===== config.mk =====
export PLATFORM = ihp-sg13g2
export DESIGN_NAME = debounce_bank_flat
export DESIGN_NICKNAME = d
export VERILOG_FILES = /design/src/rtl/debounce_bank_if.sv /design/src/rtl/debounce_bank.sv /design/src/flat_wrapper.sv
export SDC_FILE = /design/constraint.sdc
export NUM_CORES = 1
export LEC_CHECK = 0
export ABC_AREA = 1
export ABC_CLOCK_PERIOD_IN_PS = 5400
export BUFFER_PORTS_ARGS = -buffer_cell sg13g2_buf_4
export CORE_AREA = 18 18 114 141
export DETAILED_ROUTE_END_ITERATION = 12
export DIE_AREA = 0 0 132 159
export HOLD_SLACK_MARGIN = 0.1
export PLACE_DENSITY = 0.83
export SLEW_MARGIN = 10
export SYNTH_ARGS = -nofsm -noshare
export SYNTH_HDL_FRONTEND = slang
export SYNTH_SLANG_ARGS = --single-unit

===== constraint.sdc =====
create_clock -name clk -period 5.4 [get_ports clk]
set_clock_uncertainty 0.15 [all_clocks]
set_input_delay 1.08 -clock clk [delete_from_list [all_inputs] [get_ports clk]]
set_output_delay 1.08 -clock clk [all_outputs]
set_load 0.03 [all_outputs]

===== src/rtl/debounce_bank_if.sv =====
// Signal bundle for debounce_bank: raw inputs, debounced levels and strobes.
interface debounce_bank_if #(
  parameter int unsigned CHANNELS = 3
);
  logic [CHANNELS-1:0] signal_in;
  logic [CHANNELS-1:0] signal_out;
  logic [CHANNELS-1:0] signal_up;
  logic [CHANNELS-1:0] signal_down;
  logic [CHANNELS-1:0] signal_change;
  logic                change_any;

  // Source of the raw inputs and consumer of the debounced results
  modport master (
    output signal_in,
    input  signal_out, signal_up, signal_down, signal_change, change_any
  );

  // The debouncer itself
  modport slave (
    input  signal_in,
    output signal_out, signal_up, signal_down, signal_change, change_any
  );
endinterface


===== src/rtl/debounce_bank.sv =====
// Multi-channel debouncer: 2-FF synchroniser, per-channel settle counter with
// a live threshold, registered rise/fall/change strobes and a saturating
// bank-wide counter of aborted transitions.
module debounce_bank #(
  parameter int unsigned         CHANNELS  = 3,
  parameter int unsigned         CNT_W     = 12,
  parameter logic [CHANNELS-1:0] RESET_VAL = '0,
  parameter int unsigned         GLITCH_W  = 16
) (
  input  logic                clk,
  input  logic                rst_n,
  input  logic                enable,
  input  logic [CNT_W-1:0]    threshold,
  input  logic                glitch_clr,
  output logic [GLITCH_W-1:0] glitch_cnt_o,
  debounce_bank_if.slave      bus
);

  logic [CHANNELS-1:0] sync0;
  logic [CHANNELS-1:0] sync1;
  logic [CNT_W-1:0]    cnt [CHANNELS];
  logic [CHANNELS-1:0] idle;
  logic [CHANNELS-1:0] abort;
  logic [CHANNELS-1:0] commit;

  // Two-stage synchroniser; runs regardless of enable
  always_ff @(posedge clk or negedge rst_n) begin
    if (!rst_n) begin
      sync0 <= RESET_VAL;
      sync1 <= RESET_VAL;
    end else begin
      sync0 <= bus.signal_in;
      sync1 <= sync0;
    end
  end

  // Per-channel decision: abandon a pending transition, commit it, or keep counting
  always_comb begin
    idle   = '0;
    abort  = '0;
    commit = '0;
    for (int unsigned i = 0; i < CHANNELS; i++) begin
      idle[i]   = (bus.signal_out[i] == sync1[i]);
      abort[i]  = enable && idle[i] && (cnt[i] != '0);
      commit[i] = enable && !idle[i] && (cnt[i] >= threshold);
    end
  end

  for (genvar g = 0; g < CHANNELS; g++) begin : g_chan
    // Settle counter; >= compare means it never wraps and a lowered threshold commits next cycle
    always_ff @(posedge clk or negedge rst_n) begin
      if (!rst_n) begin
        cnt[g] <= '0;
      end else if (!enable || idle[g] || commit[g]) begin
        cnt[g] <= '0;
      end else begin
        cnt[g] <= cnt[g] + CNT_W'(1);
      end
    end
  end

  // Debounced levels and one-cycle strobes, all updated on the commit edge
  always_ff @(posedge clk or negedge rst_n) begin
    if (!rst_n) begin
      bus.signal_out    <= RESET_VAL;
      bus.signal_up     <= '0;
      bus.signal_down   <= '0;
      bus.signal_change <= '0;
      bus.change_any    <= 1'b0;
    end else begin
      bus.signal_out    <= (bus.signal_out & ~commit) | (sync1 & commit);
      bus.signal_up     <= commit & sync1;
      bus.signal_down   <= commit & ~sync1;
      bus.signal_change <= commit;
      bus.change_any    <= |commit;
    end
  end

  // Glitch counter: clear wins, one count per cycle with any abort, saturating
  always_ff @(posedge clk or negedge rst_n) begin
    if (!rst_n) begin
      glitch_cnt_o <= '0;
    end else if (glitch_clr) begin
      glitch_cnt_o <= '0;
    end else if ((|abort) && (glitch_cnt_o != '1)) begin
      glitch_cnt_o <= glitch_cnt_o + GLITCH_W'(1);
    end
  end

endmodule


===== src/flat_wrapper.sv =====
// flat-port wrapper written by rule: the top's interface ports become plain ports
module debounce_bank_flat 
#(
  parameter int unsigned         CHANNELS  = 3,
  parameter int unsigned         CNT_W     = 12,
  parameter logic [CHANNELS-1:0] RESET_VAL = '0,
  parameter int unsigned         GLITCH_W  = 16
)
  (clk, rst_n, enable, threshold, glitch_clr, glitch_cnt_o, bus_signal_in, bus_signal_out, bus_signal_up, bus_signal_down, bus_signal_change, bus_change_any);
  debounce_bank_if #(.CHANNELS(CHANNELS)) bus_i ();
  input  logic clk;
  input  logic rst_n;
  input  logic enable;
  input  logic [CNT_W-1:0] threshold;
  input  logic glitch_clr;
  output logic [GLITCH_W-1:0] glitch_cnt_o;
  input wire logic [$bits(bus_i.signal_in)-1:0] bus_signal_in;
  output wire logic [$bits(bus_i.signal_out)-1:0] bus_signal_out;
  output wire logic [$bits(bus_i.signal_up)-1:0] bus_signal_up;
  output wire logic [$bits(bus_i.signal_down)-1:0] bus_signal_down;
  output wire logic [$bits(bus_i.signal_change)-1:0] bus_signal_change;
  output wire logic [$bits(bus_i.change_any)-1:0] bus_change_any;
  assign bus_i.signal_in = bus_signal_in;
  assign bus_signal_out = bus_i.signal_out;
  assign bus_signal_up = bus_i.signal_up;
  assign bus_signal_down = bus_i.signal_down;
  assign bus_signal_change = bus_i.signal_change;
  assign bus_change_any = bus_i.change_any;
  debounce_bank #(.CHANNELS(CHANNELS), .CNT_W(CNT_W), .RESET_VAL(RESET_VAL), .GLITCH_W(GLITCH_W)) u_core (.clk(clk), .rst_n(rst_n), .enable(enable), .threshold(threshold), .glitch_clr(glitch_clr), .glitch_cnt_o(glitch_cnt_o), .bus(bus_i));
endmodule

Word-level counts from Yosys, hierarchy flattened
Cells that the tools add are included.
{"block": "op_classes", "bitwise_logic": 6, "muxes": 5, "eq_ne": 4, "order_cmp": 3, "add_sub_neg": 4, "n_reduce_logical": 29}
{"operator": "$add 12x1->12 const B", "n": 3}
{"operator": "$ge 12x12->1", "n": 3}
{"operator": "$mux 12", "n": 3}
{"operator": "$reduce_bool 12->1", "n": 3}
{"operator": "$mux 16", "n": 2}
{"operator": "$add 16x1->16 const B", "n": 1}
{"operator": "$ne 16x16->1 const B", "n": 1}
{"operator": "$logic_and 1x1->1", "n": 13}
{"operator": "$and 3x3->3", "n": 3}
{"operator": "$logic_or 1x1->1", "n": 6}
{"operator": "$not 3->3", "n": 2}
{"operator": "$reduce_or 3->1", "n": 2}
{"operator": "$logic_not 1->1", "n": 4}
{"operator": "$eq 1x1->1", "n": 3}
{"operator": "$or 3x3->3", "n": 1}
{"operator": "$reduce_bool 2->1", "n": 1}
{"block": "word_totals", "input_bits": 19, "elab_cells": 62, "output_inout_bits": 29, "regBits": 71}

Depth between registers and ports, before layout
Gate-level depths: netlist of the first run.
{"block": "logic_depth", "word_depth": 7, "mapped_depth": 18, "ltp_nobuf": 18}

Worst setup path after synthesis of the first run
Ideal clock, no wire load.
{"block": "synth_path", "kind": "input -> register", "startpoint": "input port threshold[0]", "endpoint": "register u_core.cnt[15] (netlist name)", "cell_stages": 15, "setup_time_ns": 0.132, "required_time_ns": 5.118, "setup_slack_ns": 3.156, "path_buffers": 1, "t_arrival_ns": 1.962, "path_cell_list": "inv_1 -> nor2_1 -> a21oi_1 -> o21ai_1 -> nand2_1 -> nand2_1 -> nand2_1 -> nand2_1 -> nand2_1 -> nand2_1 -> nand2_1 -> nand2_1 -> nand3_1 -> buf_1 -> nor3_1"}
{"block": "synth_between", "elab_chain_len": 4}
{"item": "start: declaration", "line": "flat_wrapper.sv:14", "source": "input logic [CNT_W-1:0] threshold;"}
{"item": "$ge 12x12->1", "line": "debounce_bank.sv:45", "source": "commit[i] = enable && !idle[i] && (cnt[i] >= threshold);"}
{"item": "$logic_and 1x1->1", "line": "debounce_bank.sv:45"}
{"item": "$logic_or 1x1->1", "line": "debounce_bank.sv:54", "source": "end else if (!enable || idle[g] || commit[g]) begin"}
{"item": "$mux 12", "line": "debounce_bank.sv:54"}
{"item": "end signal: indexed assignment", "line": "debounce_bank.sv:57", "source": "cnt[g] <= cnt[g] + CNT_W'(1);"}
{"item": "end: declaration", "line": "debounce_bank.sv:21", "source": "logic [CNT_W-1:0] cnt [CHANNELS];"}
No other way between the ends.
A chain may end at the register's enable or synchronous reset.

Worst setup path in the final report of the first run
{"block": "layout_path", "startpoint": "register u_core.glitch_cnt_o[0]", "endpoint": "register u_core.glitch_cnt_o[6]"}
{"block": "layout_between", "elab_chain_len": 3, "word_cells_on_any_way": 6, "cone_classes": "add/sub (1); eq/ne (1); mux (2); reduce/logical (2)"}
{"item": "start: declaration", "line": "debounce_bank.sv:15", "source": "output logic [GLITCH_W-1:0] glitch_cnt_o,"}
{"item": "start signal: assignment", "line": "debounce_bank.sv:86", "source": "glitch_cnt_o <= glitch_cnt_o + GLITCH_W'(1);"}
{"item": "$add 16x1->16 or $ne 16x16->1 (tied branches)", "line": "debounce_bank.sv:86, debounce_bank.sv:85"}
{"item": "$mux 16 or $logic_and 1x1->1 (tied branches)", "line": "debounce_bank.sv:85", "source": "end else if ((|abort) && (glitch_cnt_o != '1)) begin"}
{"item": "$mux 16 or $reduce_bool 2->1 (tied branches)"}
Several ways; a longest one is shown, not always the timed one. The select of a mux whose other input is x is not followed.

==> metrics.txt, run 1 <==
gr ovfl total=0; dpl cell area=roughly 0.0075 sq mm; Levels on crit path=12; placed wire-length estimate=between 9000 and 10000 microns; clk buf depth=2; Fill cells=between 500 and 600; register area=around 0.0035 sq mm; Seq/Total Area, Yosys=51.52%; Mapped Cells=492; clock root cell=buf_4; wire per inst=20.67 microns; clk slew on worst S/H paths=~0.030 ns; Slew Limit Fails=0; drt via density=slightly below 6; worst rel slew slack=between 90% and 100%; hold crit path type=reg -> reg; Starting Density=between 50% and 60%; initial antenna violation count=0; TritonCTS Buffers=17; Yosys reg bits=71; layout cell share with drive strength beyond 1=12.07%; PwrDens=around 140 mW/mm^2; CP delay by family, top=simple AND/OR/NAND/NOR gates; Worst R2R Path Depth=12; num rows=32; fmax=between 0.4 and 0.5 GHz; CP most frequent cell=nor3_2; Tcrit/Tclk final=approximately 42%; first-pass detailed-route iteration total=4; Pwr Total=about 1.1 mW; Fin Setup TNS=0 ns; Final Hold Viols=0; routed wire length=approximately 12000 microns; status=finished, violations left; CP peak stage delay=0.24 ns; Crit Path Class=reg -> reg; Pleak=about 270 nW; Max Cap Viol=0; Tmin final=between 2 and 2.5 ns; origin of the critical flop-to-flop path=u_core.glitch_cnt_o[0]; die height=around 160 microns; Req. time, crit path=between 5 and 6 ns; peak supply drop=about 0.0024 V; footprint of the multi-input gates=about 0.0028 sq mm; largest net degree at the start of global routing=17; complex-gate fraction of the synthesized area=roughly 4.6%; Post-Syn Nets=slightly above 500; worst skew pair latency=~0.34 ns; post-route ant nets=0; cell area after layout=0.008002 sq mm; post_cts resized=0; number of diodes=0; Core ar.=~0.012 sq mm; gr usage total=under 10%; Cell variety after synth=20; Via Count=roughly 3.3k; Die X=between 100 and 150 microns; RSZ-0062 raised after global routing=false; Startpoint Class=flip-flop; CTS sink cnt=71; crit path DAT=approximately 2.4 ns; DIE AREA=roughly 0.021 sq mm; XOR/XNOR share of the synthesized area=1.290%; area grow syn2layout=18.52%; 1st-iter DRT viols=230; I/O pins=between 40 and 50; global-route wire length before repair=a little over 20000 microns; crit path max-delay cell type=dfrbpq_1; vias in the first global route=roughly 3.3k; global routing usage on Metal2=between 20% and 30%; GR Util Metal3=10.45%; Finish-stage setup viols=0; crit path from=u_core.glitch_cnt_o[0]; postcts setup bufs=0; DRC=0; hold-critical path depth=1; CTS tree=built; Final Wtd Congestion=around 0.46; main combinational cell family by area after synthesis=simple AND/OR/NAND/NOR gates; CP bufs+invs=2; failing checks=fanout limit; CP Capture Type=flip-flop; CP Cell Sequence=nand2_2, nor3_2, nand4_1, nor3_2, nand4_1, nor3_2, nand3_1, nand2_2, buf_1, buf_1, nand3_1, nand2_1; layer with the highest usage=Metal2; post-synthesis simple-gate area fraction=between 30% and 40%; post-synthesis mux area share=0%; Worst-Margin Slew=between 0.2 and 0.25 ns; mapped cell area=between 0.006 and 0.007 sq mm; average size of a mapped cell=between 10 and 15 sq um; # H-tree levels=4; Buffers on Ports=47; R2R setup slack=a little over 3 ns; # nets final=about 590; max-fanout violation count=1; CP Max Fanout=8; min-delay src=u_core.sync1[1]; Metal4 Use GR=less than 1%; Synth warnings=1; Tapcell Cnt=0
worst reg2reg max path: cells and delay by family (launching register included):
kind	cells	stage delay, ns
simple gates	10	1.41
buf+inv	2	0.37
flops	1	0.24
final cells by class:
type / instances / share of cell area (%)
Sequential cell: 71 / 43.47
Multi-Input combinational cell: 334 / 34.69
Timing Repair Buffer: 70 / 10.95
Inverter: 79 / 5.374
Clock buffer: 17 / 4.898
Clock inverter: 9 / 0.6122
sequential cells by signal, summed over array words and instances, names as in the netlist:
name and cells:
u_core.bus.signal_out 3, u_core.bus.signal_change 3, u_core.glitch_cnt_o 16, u_core.bus.change_any 1, u_core.sync0 3, u_core.cnt 36
u_core.sync1 3, u_core.bus.signal_down 3, u_core.bus.signal_up 3
layer usage:
layer	routed length, microns	vias to the layer above
Metal5	0	-
Metal4	662	0
Metal1	-	1792
Metal3	4304	92
Metal2	7021	1457
worst paths after layout:
path,end
setup / recovery,u_core.glitch_cnt_o[6]
hold / removal,u_core.bus.signal_down[1]
setup reg to reg,u_core.glitch_cnt_o[6]
hold reg to reg,u_core.bus.signal_down[1]
max in group asynchronous,u_core.cnt[9]
min in group asynchronous,u_core.glitch_cnt_o[5]
report_power, final:
| part | total (mW) | switching, mW | internal, mW |
|---|---|---|---|
| combinational | 0.0493 | 0.0310 | 0.0183 |
| sequential | 0.719 | 0.00343 | 0.716 |
| clock | 0.375 | 0.147 | 0.228 |
| total | 1.14 | 0.181 | 0.963 |
synthesized netlist by cell type, drive strengths merged:
master	instances	area (sq um)
xor2	2	29.03
nand2	109	802.0
nor3	49	466.3
nor2	99	718.5
dfrbpq	71	3478
nor4	9	97.98
nand2b	2	18.14
xnor2	4	58.06
a21oi	9	81.65
nand3	23	208.7
a221oi	1	14.52
a22oi	14	151.9
nand4	6	65.32
inv	79	430.0
buf	8	67.13
o21ai	7	63.50
logic make-up after synthesis:
kind of cell	after synthesis
simple gates	297
buf+inv	87
flops	71
compound gates	31
xor+xnor	6
layout by cell type, fill, tap and decap left out:
master,count
buf_4,48
xnor2_1,4
nor4_1,9
buf_1,20
a21oi_1,9
buf_8,16
inv_1,88
nand3_1,23
nand2_2,3
nand2_1,106
nand2b_1,2
o21ai_1,7
dfrbpq_1,71
a221oi_1,1
nand4_1,6
xor2_1,2
nor2_1,99
nor3_1,46
dlygate4sd3_1,3
nor3_2,3
a22oi_1,14
timing repair:
item / CTS / global route
hold endpoints to repair: 3 / 0
endpoints found under the setup margin: 0 / 0
hold buffers: 3 / 0
per-stage QoR:
stage	cells	util, %	worst slack [ns]	hold slack, ns
floorplan	492	-	3.156	0.03358
global placement	551	65.01	2.826	0.03501
detailed placement	551	65.01	2.766	0.03963
CTS	580	69.25	3.110	0.1360
global route	580	69.25	2.883	0.1500
finish	580	69.25	3.115	0.1325
Power figures use the tool's default switching activity.
==> run 2: changes to the inputs <==
--- a/config.mk
+++ b/config.mk
@@ -6,13 +6,13 @@
 export NUM_CORES = 1
 export LEC_CHECK = 0
 export ABC_AREA = 1
-export ABC_CLOCK_PERIOD_IN_PS = 5400
+export ABC_CLOCK_PERIOD_IN_PS = 2400
 export BUFFER_PORTS_ARGS = -buffer_cell sg13g2_buf_4
-export CORE_AREA = 18 18 114 141
+export CORE_AREA = 18 18 116 143
 export DETAILED_ROUTE_END_ITERATION = 12
-export DIE_AREA = 0 0 132 159
+export DIE_AREA = 0 0 134 161
 export HOLD_SLACK_MARGIN = 0.1
-export PLACE_DENSITY = 0.83
+export PLACE_DENSITY = 0.8
 export SLEW_MARGIN = 10
 export SYNTH_ARGS = -nofsm -noshare
 export SYNTH_HDL_FRONTEND = slang
==> constraint.sdc (replaced) <==
create_clock -name clk -period 2.4 [get_ports clk]
set_clock_uncertainty 0.15 [all_clocks]
set_input_delay 0.48 -clock clk [delete_from_list [all_inputs] [get_ports clk]]
set_output_delay 0.48 -clock clk [all_outputs]
set_load 0.03 [all_outputs]
==> metrics.txt, run 2 (synthesis results as in run 1) <==
status=finished, violations left; failing checks=fanout limit; CTS tree=built; Pleak=274.8 nW (+1.9%); Tcrit/Tclk final=90.02% (+48 points); area grow syn2layout=19.59%; post-route ant nets=0 (unchanged); placed wire-length estimate=9439 microns (+0.38%); clk slew on worst S/H paths=0.03 ns (about the same); RSZ-0062 raised after global routing=false; worst rel slew slack=90.43% (-0.28 points); Die X=134 microns (+1.5%); drt via density=5.715 (-0.79%); vias in the first global route=3407 (+3.7%); 1st-iter DRT viols=291 (+27%); Buffers on Ports=47 (unchanged); initial antenna violation count=0 (unchanged); Via Count=3349 (+0.24%); routed wire length=12140 microns (+1.3%); crit path max-delay cell type=dfrbpq_1; Core ar.=0.01179 sq mm (+2.0%); CP most frequent cell=nor3_2; global-route wire length before repair=20540 microns (+1.8%); TritonCTS Buffers=17 (unchanged); Finish-stage setup viols=0 (unchanged); CTS sink cnt=71 (unchanged); most frequent cells in the layout=nand2_1 (106), nor2_1 (99), inv_1 (88); Fin Setup TNS=0 ns (unchanged); Regs by FF count=u_core.cnt: 36 flops, u_core.glitch_cnt_o: 16 flops; CP delay by family, top=simple AND/OR/NAND/NOR gates; Setup WS pre-CTS=0.2617 ns (-2.504 ns); fmax=0.4629 GHz (+5.8%); num rows=32 (unchanged); Tapcell Cnt=0 (unchanged); post_cts resized=0 (unchanged); # H-tree levels=4 (unchanged); Worst-Margin Slew=0.2400 ns (+0.007127 ns); Metal2 WL=7013 microns (-0.11%); max reg flops=36 (unchanged); CP Cell Sequence=nand2_2, nor3_2, nand4_1, nor3_2, nand4_1, buf_2, nor3_2, nand3_1, nand2_2, buf_1, buf_1, nand3_1, nand2_1; number of diodes=0 (unchanged); clock root cell=buf_4; Metal3 WL=4527 microns (+5.2%); Startpoint Class=flip-flop; worst skew pair latency=0.33 ns (about the same); Starting Density=57.28% (-1.2 points); max-fanout violation count=1 (unchanged); CP Capture Type=flip-flop; Tmin final=2.161 ns (-0.1246 ns); Final Wtd Congestion=0.4684 (+1.6%); CP peak stage delay=0.22 ns (-0.02 ns); Metal4 Routed Length=601 microns (-9.2%); hold_ws=0.1267 ns (-0.005826 ns); DIE AREA=0.02157 sq mm (+2.8%); final worst slack=0.2395 ns (-2.875 ns); peak supply drop=0.003502 V (+47%); wire per inst=20.72 microns (+0.25%); Max Cap Viol=0 (unchanged); # nets final=598 (+1.0%); I/O pins=48 (unchanged); gr ovfl total=0 (unchanged); first-pass detailed-route iteration total=4 (unchanged); Crit Path Class=reg -> reg; DRC=0 (unchanged); PwrDens=319.0 mW/mm^2 (+120%); CP bufs+invs=3 (+1); hold crit path type=reg -> reg; layout cell share with drive strength beyond 1=12.12% (+0.047 points); Slew Limit Fails=0 (unchanged); leading cell type in the layout, fill and taps excluded=nand2_1; die height=161 microns (+1.3%); CP Max Fanout=8 (unchanged); largest net degree at the start of global routing=17 (unchanged); clk buf depth=2 (unchanged); Final Hold Viols=0 (unchanged); crit path DAT=2.22 ns (-0.13 ns); Top reg by flops=u_core.cnt; Req. time, crit path=2.46 ns (-3.01 ns); gr usage total=8.421% (-0.038 points)
-- run 2: per-layer routing --
layer / part of all wire [%] / GRT usage (%)
Metal2: 58 / 23.35
Metal3: 37 / 11.35
Metal4: 4.9 / 0.4308
Metal5: 0 / 0
-- run 2: worst reg2reg max path, stage by stage, from the launching register on --
cell and delay, ns:
dfrbpq_1 0.22, nand2_2 0.09, nor3_2 0.14, nand4_1 0.21
nor3_2 0.16, nand4_1 0.13, buf_2 0.12, nor3_2 0.11
nand3_1 0.13, nand2_2 0.06, buf_1 0.15, buf_1 0.21
nand3_1 0.11, nand2_1 0.06
-- run 2: layout make-up --
| type | instances | area (sq um) |
|---|---|---|
| Fill cell | 595 | 3712 |
| Timing Repair Buffer | 76 | 948.9 |
| Inverter | 79 | 430.0 |
| Multi-Input combinational cell | 334 | 2776 |
| Sequential cell | 71 | 3478 |
| Clock buffer | 17 | 391.9 |
| Clock inverter | 9 | 48.99 |
-- run 2: where the power goes --
group	internal (mW)	switching [mW]
sequential	1.61	0.00764
clock	0.513	0.329
combinational	0.0443	0.0707
-- run 2: final timing paths --
kind | from | endpoint | slack (ns) | cells after the start
setup / recovery | u_core.glitch_cnt_o[0] | u_core.glitch_cnt_o[12] | 0.24 | 13
hold / removal | u_core.sync1[1] | u_core.bus.signal_down[1] | 0.13 | 1
setup reg to reg | u_core.glitch_cnt_o[0] | u_core.glitch_cnt_o[12] | 0.24 | 13
hold reg to reg | u_core.sync1[1] | u_core.bus.signal_down[1] | 0.13 | 1
max in group asynchronous | rst_n | u_core.glitch_cnt_o[10] | 1.34 | 3
min in group asynchronous | rst_n | u_core.bus.signal_out[1] | 0.21 | 1
-- run 2: repair_timing --
action                                 CTS  global route
endpoints found under the hold margin    6             0
setup endpoints to repair                0             5
setup buffers                            0             1
hold buffers                             6             0
-- run 2: through the flow --
stage               cell area [sq um]  std cells  power [mW]  utilization (%)
finish                           8074        586       2.576            68.50
global route                     8074        586       2.663            68.50
CTS                              8065        585       2.592            68.43
detailed placement               7526        553       1.744            63.85
global placement                 7526        553       1.740            63.85
floorplan                        6751        492       1.683                -
==> run 3: changes to the inputs <==
--- a/config.mk
+++ b/config.mk
@@ -5,12 +5,12 @@
 export SDC_FILE = /design/constraint.sdc
 export NUM_CORES = 1
 export LEC_CHECK = 0
-export ABC_AREA = 1
-export ABC_CLOCK_PERIOD_IN_PS = 2400
+export ABC_CLOCK_PERIOD_IN_PS = 2460
 export BUFFER_PORTS_ARGS = -buffer_cell sg13g2_buf_4
-export CORE_AREA = 18 18 116 143
+export CAP_MARGIN = 20
+export CORE_AREA = 18 18 121 149
 export DETAILED_ROUTE_END_ITERATION = 12
-export DIE_AREA = 0 0 134 161
+export DIE_AREA = 0 0 139 167
 export HOLD_SLACK_MARGIN = 0.1
 export PLACE_DENSITY = 0.8
 export SLEW_MARGIN = 10
==> constraint.sdc (replaced) <==
create_clock -name clk -period 2.46 [get_ports clk]
set_clock_uncertainty 0.15 [all_clocks]
set_input_delay 0.492 -clock clk [delete_from_list [all_inputs] [get_ports clk]]
set_output_delay 0.492 -clock clk [all_outputs]
set_load 0.03 [all_outputs]
==> metrics.txt, run 3 <==
Seq/Total Area, Yosys=45.97% (-5.6 points); Fin Setup TNS=0 ns (unchanged); Via Count=3327 (-0.66%); worst rel slew slack=88.45% (-2.0 points); Tapcell Cnt=0 (unchanged); Starting Density=57.31% (about the same); DRC=0 (unchanged); Tmin final=1.779 ns (-0.3816 ns); Post-Syn Nets=485 (-5.1%); Metal2 WL=7367 microns (+5.0%); Worst R2R Path Depth=7 (-6); Pleak=349.2 nW (+27%); DIE AREA=0.02321 sq mm (+7.6%); Buffers on Ports=47 (unchanged); Die X=139 microns (+3.7%); Top reg by flops=u_core.cnt; Core Util, Final=63.85% (-4.6 points); CTS tree=built; top cells by count, synth=dfrbpq_1 (71), nor2_1 (46), nand2b_1 (30); Cell variety after synth=34 (+70%); I/O pins=48 (unchanged); die height=167 microns (+3.7%); Crit Path Class=reg -> reg; routed wire length=12770 microns (+5.2%); Core ar.=0.01320 sq mm (+12%); placed wire-length estimate=9697 microns (+2.7%); wire per inst=24.19 microns (+17%); min-delay src=u_core.sync1[1]; number of diodes=0 (unchanged); Synth warnings=1 (unchanged); Finish-stage setup viols=0 (unchanged); Regs by FF count=u_core.cnt: 36 flops, u_core.glitch_cnt_o: 16 flops; Req. time, crit path=2.52 ns (+0.06 ns); Final Hold Viols=0 (unchanged); # H-tree levels=4 (unchanged); Fill cells=661 (+11%); Metal3 WL=4799 microns (+6.0%); CTS sink cnt=71 (unchanged); status=finished, violations left; Final Wtd Congestion=0.4815 (+2.8%); Max Cap Viol=0 (unchanged); clk slew on worst S/H paths=0.03 ns (about the same); Most used DFF post-synth=dfrbpq_1; CP Max Fanout=7 (-1); CP bufs+invs=1 (-2); first-pass detailed-route iteration total=4 (unchanged); register area=0.003478 sq mm (unchanged); share of the synthesized area in the top cell type=45.97% (-5.6 points); fmax=0.5621 GHz (+21%); cell with the most instances after synthesis=dfrbpq_1; CP peak stage delay=0.29 ns (+0.07 ns); hold_ws=0.1402 ns (+0.01350 ns); PwrDens=298.6 mW/mm^2 (-6.4%); hold-critical path depth=1 (unchanged); failing checks=fanout limit; Worst-Margin Slew=0.2895 ns (+0.04953 ns); R2R setup slack=0.68 ns (+0.44 ns); hold crit path type=reg -> reg; largest net degree at the start of global routing=17 (unchanged); initial antenna violation count=0 (unchanged); footprint of the multi-input gates=0.003469 sq mm (+25%); crit path DAT=1.84 ns (-0.38 ns); mapped cell area=0.007566 sq mm (+12%); post-route ant nets=0 (unchanged); layout cell share with drive strength beyond 1=13.45% (+1.3 points); postcts setup bufs=0 (unchanged); crit path max-delay cell type=a22oi_1; reg2reg end=u_core.glitch_cnt_o[3]; Yosys reg bits=71 (unchanged); max-fanout violation count=1 (unchanged); num rows=34 (+6.3%); post_cts resized=0 (unchanged); post-synth top area cell=dfrbpq_1; global-route wire length before repair=20560 microns (about the same); WHS Endpoint=u_core.bus.signal_down[1]; average size of a mapped cell=16.24 sq um (+18%); origin of the critical flop-to-flop path=u_core.cnt[8]; RSZ-0062 raised after global routing=false; Startpoint Class=flip-flop; peak supply drop=0.003567 V (+1.9%); gr usage total=7.820% (-0.60 points); worst skew pair latency=0.34 ns (about the same); gr ovfl total=0 (unchanged); CP delay by family, top=compound AO/OA/AOI/OAI gates; Metal4 Routed Length=556 microns (-7.5%); CP Capture Type=flip-flop; TritonCTS Buffers=17 (unchanged); Pwr Total=2.517 mW (-2.3%); drt via density=6.301 (+10%); Slew Limit Fails=0 (unchanged); 1st-iter DRT viols=172 (-41%); # nets final=540 (-9.7%); Tcrit/Tclk final=72.31% (-18 points); area grow syn2layout=11.41%; leading cell type in the layout, fill and taps excluded=dfrbpq_1; max reg flops=36 (unchanged); CP Cell Sequence=nor4_1, nand4_1, a22oi_1, a21o_1, buf_1, or3_1, a21oi_1; clk buf depth=2 (unchanged); most frequent cells in the layout=dfrbpq_1 (71), buf_4 (48), nor2_1 (46); vias in the first global route=3208 (-5.8%); hold buffer count at CTS=6 (unchanged); Mapped Cells=466 (-5.3%); clock root cell=buf_4; Area contributors post-synth=dfrbpq_1 (46%), nor2_1 (4.4%), xnor2_1 (3.8%)
-- run 3: changes by cell type after synthesis, sizes merged, moves of 10 or more --
cell,delta
nand2,-85
inv,-59
buf,+30
xnor2,+16
nand3,-10
a22oi,-10
o21ai,+17
nand4,+15
nor2b,+28
xor2,+18
nor2,-51
nor3,-35
nand2b,+28
a21oi,+16
-- run 3: final cells by class --
type	instances	area share [%]
Clock inverter	9	0.5811
Multi-Input combinational cell	337	41.15
Clock buffer	17	4.649
Sequential cell	71	41.26
Timing Repair Buffer	74	11.06
Inverter	20	1.291
-- run 3: through the flow --
step                      setup WS (ns)  cells  instance area (sq um)
after detailed placement         0.4922    496                   7891
after global routing             0.5170    528                   8430
after global placement           0.5483    496                   7891
final                            0.6811    528                   8430
after floorplan                  0.8587    466                   7566
after CTS                        0.6575    528                   8430
-- run 3: cell families after synthesis --
family | after synthesis | synth area share (%)
and+or+nand+nor | 227 | 28.23
DFF | 71 | 45.97
AOI/OAI and AO/OA | 63 | 8.272
buffers and inverters | 58 | 8.178
xor gates and xnor gates | 40 | 7.674
muxes | 7 | 1.679
-- run 3: worst max-delay path by stage --
| stage | start | endpoint | slack [ns] | depth (start not counted) |
|---|---|---|---|---|
| global route | u_core.cnt[28] | u_core.glitch_cnt_o[3] | 0.52 | 7 |
| CTS | u_core.cnt[8] | u_core.glitch_cnt_o[3] | 0.66 | 7 |
| floorplan | threshold[9] | u_core.cnt[14] | 0.86 | 7 |
| global placement | threshold[8] | u_core.cnt[27] | 0.55 | 9 |
| finish | u_core.cnt[8] | u_core.glitch_cnt_o[3] | 0.68 | 7 |
| detailed placement | threshold[8] | u_core.cnt[25] | 0.49 | 9 |
-- run 3: worst register-to-register path: stages, from the launching register on --
cell	delay, ns
dfrbpq_1	0.23
nor4_1	0.21
nand4_1	0.18
a22oi_1	0.29
a21o_1	0.26
buf_1	0.17
or3_1	0.11
a21oi_1	0.06
-- run 3: report_power, final --
part / internal (mW) / switching (mW)
sequential: 1.57 / 0.0101
combinational: 0.0540 / 0.0677
clock: 0.501 / 0.317
-- run 3: layer usage --
metal   track usage [%]  up-vias  share of wire, %
Metal5                0        -              0.38
Metal4           0.2595        3               4.4
Metal3            10.37       89                38
Metal2            22.18     1475                58
Metal1                -     1760                 -
